File: config.mk
export PLATFORM = asap7
export DESIGN_NAME = mem_burst_reader
export DESIGN_NICKNAME = d
export VERILOG_FILES = /design/src/rtl/mem_burst_reader_pkg.sv /design/src/rtl/mem_burst_reader_fifo.sv /design/src/rtl/mem_burst_reader.sv
export SDC_FILE = /design/constraint.sdc
export NUM_CORES = 1
export LEC_CHECK = 0
export ABC_CLOCK_PERIOD_IN_PS = 330
export BUFFER_PORTS_ARGS = -buffer_cell BUFx3_ASAP7_75t_R
export CAP_MARGIN = 20
export CORE_UTILIZATION = 50
export CORNER = TC
export DETAILED_ROUTE_END_ITERATION = 7
export GPL_TIMING_DRIVEN = 0
export MAX_ROUTING_LAYER = M5
export PLACE_DENSITY = 0.76
export SLEW_MARGIN = 20
export SYNTH_ARGS = -nofsm -noshare
export SYNTH_HDL_FRONTEND = slang
export SYNTH_SLANG_ARGS = --single-unit
File: constraint.sdc
# times in ps, capacitances in fF
create_clock -name clk -period 330 [get_ports clk]
set_input_delay 49.5 -clock clk [delete_from_list [all_inputs] [get_ports clk]]
set_output_delay 49.5 -clock clk [all_outputs]
set_load 5 [all_outputs]
File: src/rtl/mem_burst_reader_pkg.sv
// Shared types for the burst reader: FSM state encoding and the burst
// descriptor latched when a request is accepted.
package MemPkg;

  typedef enum logic [1:0] {
    IDLE  = 2'd0,
    ISSUE = 2'd1,
    DRAIN = 2'd2
  } state_t;

  // Descriptor fields are sized for the widest supported configuration
  // (ADDR_SIZE <= 64, LEN_SIZE <= 32); the reader narrows them on load.
  localparam int DESC_ADDR_W = 64;
  localparam int DESC_LEN_W  = 32;

  typedef struct packed {
    logic [DESC_ADDR_W-1:0] addr;
    logic [DESC_LEN_W-1:0]  count;
  } burst_desc_t;

  function automatic burst_desc_t make_desc(input logic [DESC_ADDR_W-1:0] a,
                                            input logic [DESC_LEN_W-1:0]  c);
    burst_desc_t d;
    d.addr  = a;
    d.count = c;
    return d;
  endfunction

endpackage

File: src/rtl/mem_burst_reader_fifo.sv
// Synchronous FIFO buffering read responses toward the output stream.
// Simultaneous push/pop is legal at any fill level; no write-to-read bypass.
module sync_fifo #(
  parameter int WIDTH = 8,
  parameter int DEPTH = 4
) (
  input  logic                       clk,
  input  logic                       rst,
  input  logic                       wr_en,
  input  logic [WIDTH-1:0]           wr_data,
  input  logic                       rd_en,
  output logic [WIDTH-1:0]           rd_data,
  output logic                       empty,
  output logic [$clog2(DEPTH):0]     count
);
  localparam int AW = $clog2(DEPTH);
  localparam int CW = AW + 1;

  logic [WIDTH-1:0] mem_q [DEPTH];
  logic [AW-1:0]    wr_ptr_q, wr_ptr_d;
  logic [AW-1:0]    rd_ptr_q, rd_ptr_d;
  logic [CW-1:0]    count_q, count_d;
  logic             full, push, pop;

  assign empty   = (count_q == '0);
  assign full    = (count_q == CW'(DEPTH));
  assign count   = count_q;
  // Head word shown only while valid so the output reads zero when empty.
  assign rd_data = empty ? '0 : mem_q[rd_ptr_q];

  // A pop frees the slot this cycle, so a full FIFO may still accept a push.
  assign push = wr_en && (!full || rd_en);
  assign pop  = rd_en && !empty;

  // Pointer and occupancy update.
  always_comb begin
    wr_ptr_d = wr_ptr_q;
    rd_ptr_d = rd_ptr_q;
    count_d  = count_q;
    if (push) wr_ptr_d = wr_ptr_q + AW'(1);
    if (pop)  rd_ptr_d = rd_ptr_q + AW'(1);
    case ({push, pop})
      2'b10:   count_d = count_q + CW'(1);
      2'b01:   count_d = count_q - CW'(1);
      default: count_d = count_q;
    endcase
  end

  // Control state registers.
  always_ff @(posedge clk) begin
    if (rst) begin
      wr_ptr_q <= '0;
      rd_ptr_q <= '0;
      count_q  <= '0;
    end else begin
      wr_ptr_q <= wr_ptr_d;
      rd_ptr_q <= rd_ptr_d;
      count_q  <= count_d;
    end
  end

  // Storage; contents are don't-care until written.
  always_ff @(posedge clk) begin
    if (push) mem_q[wr_ptr_q] <= wr_data;
  end

endmodule

File: src/rtl/mem_burst_reader.sv
// Burst memory reader: issues word_count reads from start_addr onward,
// limited by credit so every response has a guaranteed FIFO slot, and
// streams responses out in issue order.
module mem_burst_reader
  import MemPkg::*;
#(
  parameter int WORD_SIZE   = 1,
  parameter int ADDR_SIZE   = 32,
  parameter int LEN_SIZE    = 16,
  parameter int ADDR_STRIDE = 1,
  parameter int FIFO_DEPTH  = 4
) (
  input  logic                   clk,
  input  logic                   rst,
  input  logic                   start,
  input  logic [ADDR_SIZE-1:0]   start_addr,
  input  logic [LEN_SIZE-1:0]    word_count,
  output logic                   busy,
  output logic                   done,
  output logic                   read_en,
  output logic [ADDR_SIZE-1:0]   addr,
  input  logic [WORD_SIZE*8-1:0] read_data,
  input  logic                   data_ready,
  output logic                   out_valid,
  input  logic                   out_ready,
  output logic [WORD_SIZE*8-1:0] out_data,
  output logic                   proto_err
);
  localparam int CW = $clog2(FIFO_DEPTH) + 1;

  state_t                state_q, state_d;
  logic [ADDR_SIZE-1:0]  addr_q, addr_d;
  logic [LEN_SIZE-1:0]   rem_q, rem_d;
  logic [CW-1:0]         outst_q, outst_d;
  logic                  done_q, done_d;
  logic                  perr_q, perr_d;

  burst_desc_t           req_desc;
  logic [CW-1:0]         fifo_count;
  logic                  fifo_empty, fifo_wr, credit_ok, issue;

  assign req_desc = make_desc(DESC_ADDR_W'(start_addr), DESC_LEN_W'(word_count));

  // Words in flight plus words buffered must fit the FIFO before a new read.
  assign credit_ok = ({1'b0, fifo_count} + {1'b0, outst_q}) < (CW+1)'(FIFO_DEPTH);
  assign issue     = (state_q == ISSUE) && (rem_q != '0) && credit_ok;
  // A response with nothing outstanding is a protocol error and is dropped.
  assign fifo_wr   = data_ready && (outst_q != '0);

  assign busy      = (state_q != IDLE);
  assign done      = done_q;
  assign read_en   = issue;
  assign addr      = addr_q;
  assign out_valid = !fifo_empty;
  assign proto_err = perr_q;

  // Next-state, address/remaining bookkeeping and completion pulse.
  always_comb begin
    state_d = state_q;
    addr_d  = addr_q;
    rem_d   = rem_q;
    done_d  = 1'b0;
    perr_d  = perr_q | (data_ready && (outst_q == '0));
    case (state_q)
      IDLE: begin
        if (start) begin
          if (word_count != '0) begin
            state_d = ISSUE;
            addr_d  = ADDR_SIZE'(req_desc.addr);
            rem_d   = LEN_SIZE'(req_desc.count);
          end else begin
            done_d  = 1'b1;
          end
        end
      end
      ISSUE: begin
        if (issue) begin
          addr_d = addr_q + ADDR_SIZE'(ADDR_STRIDE);
          rem_d  = rem_q - LEN_SIZE'(1);
          if (rem_q == LEN_SIZE'(1)) state_d = DRAIN;
        end
      end
      DRAIN: begin
        if ((outst_q == '0) && fifo_empty) begin
          state_d = IDLE;
          done_d  = 1'b1;
        end
      end
      default: state_d = IDLE;
    endcase
  end

  // Outstanding-read counter: issue adds, accepted response removes.
  always_comb begin
    outst_d = outst_q;
    case ({issue, fifo_wr})
      2'b10:   outst_d = outst_q + CW'(1);
      2'b01:   outst_d = outst_q - CW'(1);
      default: outst_d = outst_q;
    endcase
  end

  // State registers; reset aborts any burst in progress.
  always_ff @(posedge clk) begin
    if (rst) begin
      state_q <= IDLE;
      addr_q  <= '0;
      rem_q   <= '0;
      outst_q <= '0;
      done_q  <= 1'b0;
      perr_q  <= 1'b0;
    end else begin
      state_q <= state_d;
      addr_q  <= addr_d;
      rem_q   <= rem_d;
      outst_q <= outst_d;
      done_q  <= done_d;
      perr_q  <= perr_d;
    end
  end

  sync_fifo #(
    .WIDTH (WORD_SIZE*8),
    .DEPTH (FIFO_DEPTH)
  ) u_fifo (
    .clk     (clk),
    .rst     (rst),
    .wr_en   (fifo_wr),
    .wr_data (read_data),
    .rd_en   (out_ready),
    .rd_data (out_data),
    .empty   (fifo_empty),
    .count   (fifo_count)
  );

endmodule
==> reports/metrics.csv, run 1 <==
metric,value,unit
Final min period,329,ps
pwr/cell area,16700,nW/um^2
LEAKAGE,89.2,nW
f_max,3040,MHz
Worst Path Buf+Inv,0,
Worst-Skew Late Latency,68,ps
dpl ws,-43.4,ps
die area,217,sq um
first-pass GRT wire length,3300,um
PortBufs,104,
"Critical Path, Cell by Cell",OR3x1 -> OR5x1 -> OR4x1 -> OR3x1 -> AO221x1 -> OA211x2,
wire per inst,2.32,um
total gr overflow,0,
clock buffer depth,2,
clock-pin slew on the worst setup and hold paths,32,ps
status,"finished, final reports clean",
internal power,1.03,mW
RSZ-0062 raised after global routing,true,
compound-cell area share of the yosys netlist,0.303,
"delay-heaviest family, CP",simple AND/OR/NAND/NOR gates,
std cell rows,46,
Crit path arrival time,395,ps
DRT iter0 DRCs,146,
die width,14.7,um
post-synthesis simple-gate area fraction,0.246,
adder-cell area share of the yosys netlist,0,
Setup crit end,addr[29]$_SDFFE_PP0P_,
required time worst endpoint,397,ps
CTS tree,built,
slowest CP cell,DFFHQNx2,
Routed Antenna Nets,0,
XOR/XNOR share of the synthesized area,0.0257,
final setup fails,0,
post-synth cell types,31,
Post-DP HPWL,1540,um
gp weighted congestion,0.618,
FF-to-FF End,addr[29]$_SDFFE_PP0P_,
Worst R2R Setup Slack,1,ps
CP Max Fanout,7,
critical path's largest stage delay,81,ps
Levels on crit path,6,
M3 wire length,1060,um
Final Skew,4.76,ps
Max VDD drop,0.00419,V
area delta synth->final,23.0,%
Final Cycle Share,0.996,
fin. max-slew vios,0,
share of cells above drive strength 1,0.399,
reg-to-reg critical path startpoint,addr[20]$_SDFFE_PP0P_,
CP Launch Type,flip-flop,
syn_area_per_cell,0.123,sq um
post-synthesis sequential area ratio,0.345,
Comb power frac,0.507,
Nets,878,
main combinational cell family by area after synthesis,compound AO/OA/AOI/OAI gates,
Root Buffer,BUFx4,
Initial Util,0.514,
hold depth,3,
post-route setup slack,1.40,ps
clock sink total,96,
vias in the first global route,6600,
DR vias,6925,
Critical Path Sink Type,flip-flop,
Top Metal Used,M5,
antenna cells,0,
Syn Std Cell Area,81.1,sq um
Switch Pwr,0.636,mW
WS Path Type,flip-flop to flip-flop,
H-tree Lvls,3,
"Net Count, Synth",720,
DRC,0,
YS warnings,1,
Flop pwr share,0.352,
WL M2,754,um
worst slew pin tran,80.4,ps
flip-flop and latch count after synthesis,96,
DRT Pass-1 Iters,4,
Core ar.,158,sq um
post-route total power,1.66,mW
Switching Fraction,0.382,
TritonCTS Buffers,9,
largest net degree at the start of global routing,18,
FF-to-FF path depth,6,
routed vias/inst,7.58,
worst setup path start,addr[20]$_SDFFE_PP0P_,
# Max-Cap Violations,0,
slew margin rel.,0.749,
count of final hold-check violations,0,
overall routing resource usage,0.158,
I/O pin count,106,
Clock power frac,0.141,
crit-path most repeated cell,OR3x1,
Chip Height,14.7,um
gate count of the mapped netlist,659,
Worst Hold Class,input port to flip-flop,
M4 Wirelength,219,um
Total Wirelength,2120,um
final cells by class:
type                    instances  area (sq um)
fillers                       849          57.9
multi-input cells             448          46.8
flip-flops and latches         96          28.1
repair buffers                151          13.2
plain buffers                  43          3.73
inverters                      68          3.02
well taps                      92          2.68
clock buffers                  11          1.56
clock inverters                 5         0.744
through the flow:
| step | hold WS [ps] | cell area, sq um | setup TNS, ps | util | std cells |
|---|---|---|---|---|---|
| after global routing | 1.55 | 99.7 | -18.4 | 0.633 | 914 |
| after CTS | 0.659 | 98.9 | 0 | 0.627 | 907 |
| after detailed placement | 62.6 | 93.1 | -1275 | 0.591 | 855 |
| after floorplan | 57.7 | 81.4 | -124 | - | 659 |
| after global placement | 61.6 | 93.1 | -1096 | 0.591 | 855 |
| final | 3.88 | 99.7 | 0 | 0.633 | 914 |
logic make-up after synthesis:
kind of cell,after synthesis
compound gates,220
simple gates,215
buf+inv,115
flops,96
xor+xnor,13
per-layer routing:
layer  vias up  global-route usage
M7           -                   -
M6           0                   -
M5           0              0.0392
M4          84              0.0254
M3         524               0.255
M2        3671               0.270
M1        2646                   -
registers in the layout, summed over array words and instances, names as in the netlist, named ones only:
signal           cells
addr                32
done                 1
outst_q              3
proto_err            1
rem_q               16
state_q              2
u_fifo.count         3
u_fifo.mem_q        32
u_fifo.rd_ptr_q      2
u_fifo.wr_ptr_q      2
cell usage in the layout (no fill, tap or decap), types with 4 or more instances in the layout:
| cell type | count |
|---|---|
| OR3x1 | 15 |
| XOR2x2 | 5 |
| INVx1 | 65 |
| DFFHQNx2 | 4 |
| AO21x1 | 83 |
| OR2x2 | 8 |
| NOR2x1 | 58 |
| AND3x1 | 21 |
| AO221x1 | 6 |
| BUFx3 | 148 |
| OA21x2 | 23 |
| XNOR2x2 | 8 |
| BUFx6f | 8 |
| AOI221x1 | 5 |
| OR5x1 | 9 |
| DFFHQNx1 | 92 |
| AOI21x1 | 12 |
| OR4x1 | 15 |
| AND4x1 | 7 |
| OAI21x1 | 11 |
| AND2x2 | 21 |
| AO32x1 | 20 |
| NAND2x1 | 49 |
| OA211x2 | 39 |
| BUFx4 | 9 |
| AOI211x1 | 17 |
| BUFx2 | 38 |
worst min path at each step:
stage / to / startpoint / slack (ps)
floorplan: u_fifo.mem_q[0][0]$_DFFE_PP_ / read_data[0] / 58
global placement: rem_q[7]$_SDFFE_PP0P_ / rem_q[7]$_SDFFE_PP0P_ / 62
detailed placement: rem_q[7]$_SDFFE_PP0P_ / rem_q[7]$_SDFFE_PP0P_ / 63
CTS: u_fifo.mem_q[2][6]$_DFFE_PP_ / read_data[6] / 0.7
global route: addr[24]$_SDFFE_PP0P_ / start_addr[24] / 2
finish: addr[30]$_SDFFE_PP0P_ / start_addr[30] / 4
tightest hold or removal path: stages:
cell	delay, ps
BUFx3	14
AOI21x1	11
AOI221x1	14
synth_stat cells, drive strengths merged:
cell type / count / area [sq um]
NOR3: 3 / 0.612
AO22: 2 / 0.262
AND3: 21 / 1.84
OR4: 15 / 1.53
BUF: 47 / 3.50
OR5: 9 / 1.05
XOR2: 5 / 0.802
OAI22: 2 / 0.292
AOI221: 5 / 1.02
NAND3: 1 / 0.160
INV: 68 / 2.97
NAND2: 50 / 4.37
OR3: 16 / 1.40
AND2: 22 / 1.92
AND5: 2 / 0.233
OA211: 39 / 4.55
OA21: 23 / 2.35
XNOR2: 8 / 1.28
OR2: 8 / 0.700
AO221: 6 / 0.875
DFFHQN: 96 / 28.0
AOI211: 17 / 2.97
OAI21: 11 / 1.28
NOR2: 58 / 5.07
AND4: 10 / 1.04
AO21: 83 / 7.26
AOI21: 12 / 1.40
AO32: 20 / 2.33
power groups by stage:
stage | Sequential (mW) | Combinational, mW | Clock (mW)
after floorplan | 0.600 | 0.629 | 0
after global placement | 0.609 | 0.776 | 0
after detailed placement | 0.611 | 0.784 | 0
after CTS | 0.584 | 0.840 | 0.235
after global routing | 0.591 | 0.877 | 0.245
final | 0.586 | 0.843 | 0.234
what timing repair did:
item                                   CTS  global route
endpoints found under the hold margin   15             7
setup buffers                           31             8
gates resized for setup                 16            11
hold buffers                             5             3
setup endpoints to repair               57            43
pin swaps                                8            12
Note: power is estimated with default switching activity, not from simulation.
==> run 2: changes to the inputs <==
==> constraint.sdc (replaced) <==
# times in ps, capacitances in fF
create_clock -name clk -period 330 [get_ports clk]
set_input_delay 0 -clock clk [delete_from_list [all_inputs] [get_ports clk]]
set_output_delay 0 -clock clk [all_outputs]
set_load 5 [all_outputs]
==> run 2 against run 1 <==
  * Clock power barely moved
  * Count of clock-buffer cells in the layout did not move
  * Setup slack got worse by 1.3 ps
  * Critical path depth rose by 1
  * Register-to-register slack barely moved
  * Fmax fell by 0.40%
  * Routed wire length rose by 6.6%
  * Core utilization rose by 5.4 points
  * Worst hold slack got worse by 0.76 ps
  * Sequential share of layout area fell by 2.2 points
==> reports/metrics.csv, run 2 (synthesis results as in run 1) <==
metric,value,unit,change
Total Wirelength,2260,um,+6.6%
std cell rows,46,,unchanged
Worst-Skew Late Latency,69,ps,about the same
"most common cell after layout, fill and taps aside",BUFx2,,
# Max-Cap Violations,0,,unchanged
multi-input logic area,46.8,sq um,about the same
Critical Path Sink Type,flip-flop,,
vias in the first global route,7230,,+9.5%
required time worst endpoint,401,ps,+4 ps
Hold Path End,u_fifo.mem_q[0][3]$_DFFE_PP_,,
post-route setup slack,0.0765,ps,-1.32 ps
TritonCTS Buffers,9,,unchanged
gp weighted congestion,0.618,,unchanged
Final Cycle Share,1.00,,+0.00401
Worst R2R Setup Slack,0.08,ps,about the same
most frequent cells in the layout,"BUFx2, BUFx3, DFFHQNx1",,
clock buffer depth,2,,unchanged
routed vias/inst,7.34,,-3.1%
PortBufs,104,,unchanged
Nets,997,,+14%
reg-to-reg critical path startpoint,addr[12]$_SDFFE_PP0P_,,
hold depth,5,,+2
WL M2,770,um,+2.1%
Comb power frac,0.514,,+0.007
count of final hold-check violations,0,,unchanged
Root Buffer,BUFx4,,
Switching Fraction,0.382,,-0.000447
I/O pin count,106,,unchanged
Worst Hold Class,input port to flip-flop,,
Post-DP HPWL,1540,um,unchanged
worst slew pin tran,82.6,ps,+2.22 ps
final setup fails,0,,unchanged
fin. max-slew vios,0,,unchanged
Core ar.,158,sq um,unchanged
dpl ws,-43.4,ps,unchanged
slew margin rel.,0.742,,-0.00695
CTS tree,built,,
clock sink total,96,,unchanged
total gr overflow,0,,unchanged
area delta synth->final,33.4,%,
worst setup path start,addr[12]$_SDFFE_PP0P_,,
Flop pwr share,0.347,,-0.005
Chip Height,14.7,um,unchanged
first-pass GRT wire length,3540,um,+7.3%
f_max,3030,MHz,-0.40%
FF-to-FF path depth,7,,+1
DRC,0,,unchanged
WS Path Type,flip-flop to flip-flop,,
pwr/cell area,15600,nW/um^2,-6.5%
FF-to-FF End,addr[29]$_SDFFE_PP0P_,,
status,"finished, final reports clean",,
Fill cells,796,,-6.2%
Final Skew,5.43,ps,+0.671 ps
overall routing resource usage,0.169,,+0.0110
M4 Wirelength,247,um,+13%
Switch Pwr,0.644,mW,+1.3%
min-delay src,read_data[3],,
M3 wire length,1160,um,+9.2%
clock-pin slew on the worst setup and hold paths,33,ps,about the same
Crit path arrival time,401,ps,+6 ps
RSZ-0062 raised after global routing,true,,
DRT iter0 DRCs,120,,-18%
Routed Antenna Nets,0,,unchanged
DRT Pass-1 Iters,4,,unchanged
register area,28.0,sq um,-0.10%
die area,217,sq um,unchanged
Final min period,330,ps,+1.32 ps
Clock power frac,0.139,,-0.002
Max VDD drop,0.00423,V,+1.0%
H-tree Lvls,3,,unchanged
antenna cells,0,,unchanged
wire per inst,2.19,um,-5.7%
LEAKAGE,96.1,nW,+7.7%
post-route total power,1.69,mW,+1.4%
Initial Util,0.514,,unchanged
CP Launch Type,flip-flop,,
largest net degree at the start of global routing,18,,unchanged
die width,14.7,um,unchanged
CP Max Fanout,8,,+1
share of cells above drive strength 1,0.470,,+0.0707
DR vias,7583,,+9.5%
internal power,1.04,mW,+1.5%
run 2: metrics by stage:
step | instance area [sq um] | util | TNS, ps | hold slack, ps | cells
3_5_place_dp | 93.1 | 0.591 | -1275 | 27.4 | 855
3_3_place_gp | 93.1 | 0.591 | -1096 | 27.1 | 855
6_report | 108 | 0.686 | 0 | 3.12 | 1033
4_1_cts | 107 | 0.682 | 0 | 0.900 | 1027
2_1_floorplan | 81.4 | - | -124 | 8.20 | 659
5_1_grt | 108 | 0.686 | -12.2 | 0.0197 | 1033
run 2: layout make-up:
cell class	instances	area share
multi-input combinational	448	0.432
sequential	96	0.259
timing repair buffer	270	0.201
buffer	43	0.0338
inverter	68	0.0276
tap	92	0.0248
clock buffer	11	0.0144
clock inverter	5	0.00687
run 2: worst max-delay path by stage:
stage | end | slack, ps | cells past startpoint
6_report | addr[29]$_SDFFE_PP0P_ | 0.08 | 7
2_1_floorplan | addr[29]$_SDFFE_PP0P_ | -10 | 7
4_1_cts | addr[29]$_SDFFE_PP0P_ | 0.09 | 7
3_3_place_gp | addr[22]$_SDFFE_PP0P_ | -40 | 7
3_5_place_dp | addr[22]$_SDFFE_PP0P_ | -43 | 7
5_1_grt | addr[29]$_SDFFE_PP0P_ | -6 | 7
run 2: power groups by stage:
| stage | clock network, mW | registers [mW] | logic, mW |
|---|---|---|---|
| floorplan | 0 | 0.600 | 0.629 |
| global placement | 0 | 0.609 | 0.776 |
| detailed placement | 0 | 0.611 | 0.784 |
| CTS | 0.235 | 0.584 | 0.856 |
| global route | 0.244 | 0.591 | 0.900 |
| finish | 0.234 | 0.585 | 0.867 |
run 2: timing repair:
item,in CTS,in global routing
pin swaps,6,15
hold buffers,127,4
cloned,1,0
hold endpoints to repair,89,4
endpoints found under the setup margin,48,56
setup buffers,28,6
resized for setup,6,6
run 2: layer usage:
metal | vias to the layer above | track usage | part of all wire
M1 | 2884 | - | -
M2 | 4021 | 0.273 | 0.34
M3 | 592 | 0.285 | 0.51
M4 | 86 | 0.0304 | 0.11
M5 | 0 | 0.0400 | 0.038
M6 | 0 | - | 0
M7 | - | - | 0
run 2: critical path, cell delays in order, from the launching register on:
cell and delay (ps):
DFFHQNx1 64, OR4x1 43, OR5x1 50, BUFx6f 24, OR4x1 48, OR3x1 36, AO221x1 30, OA211x2 35
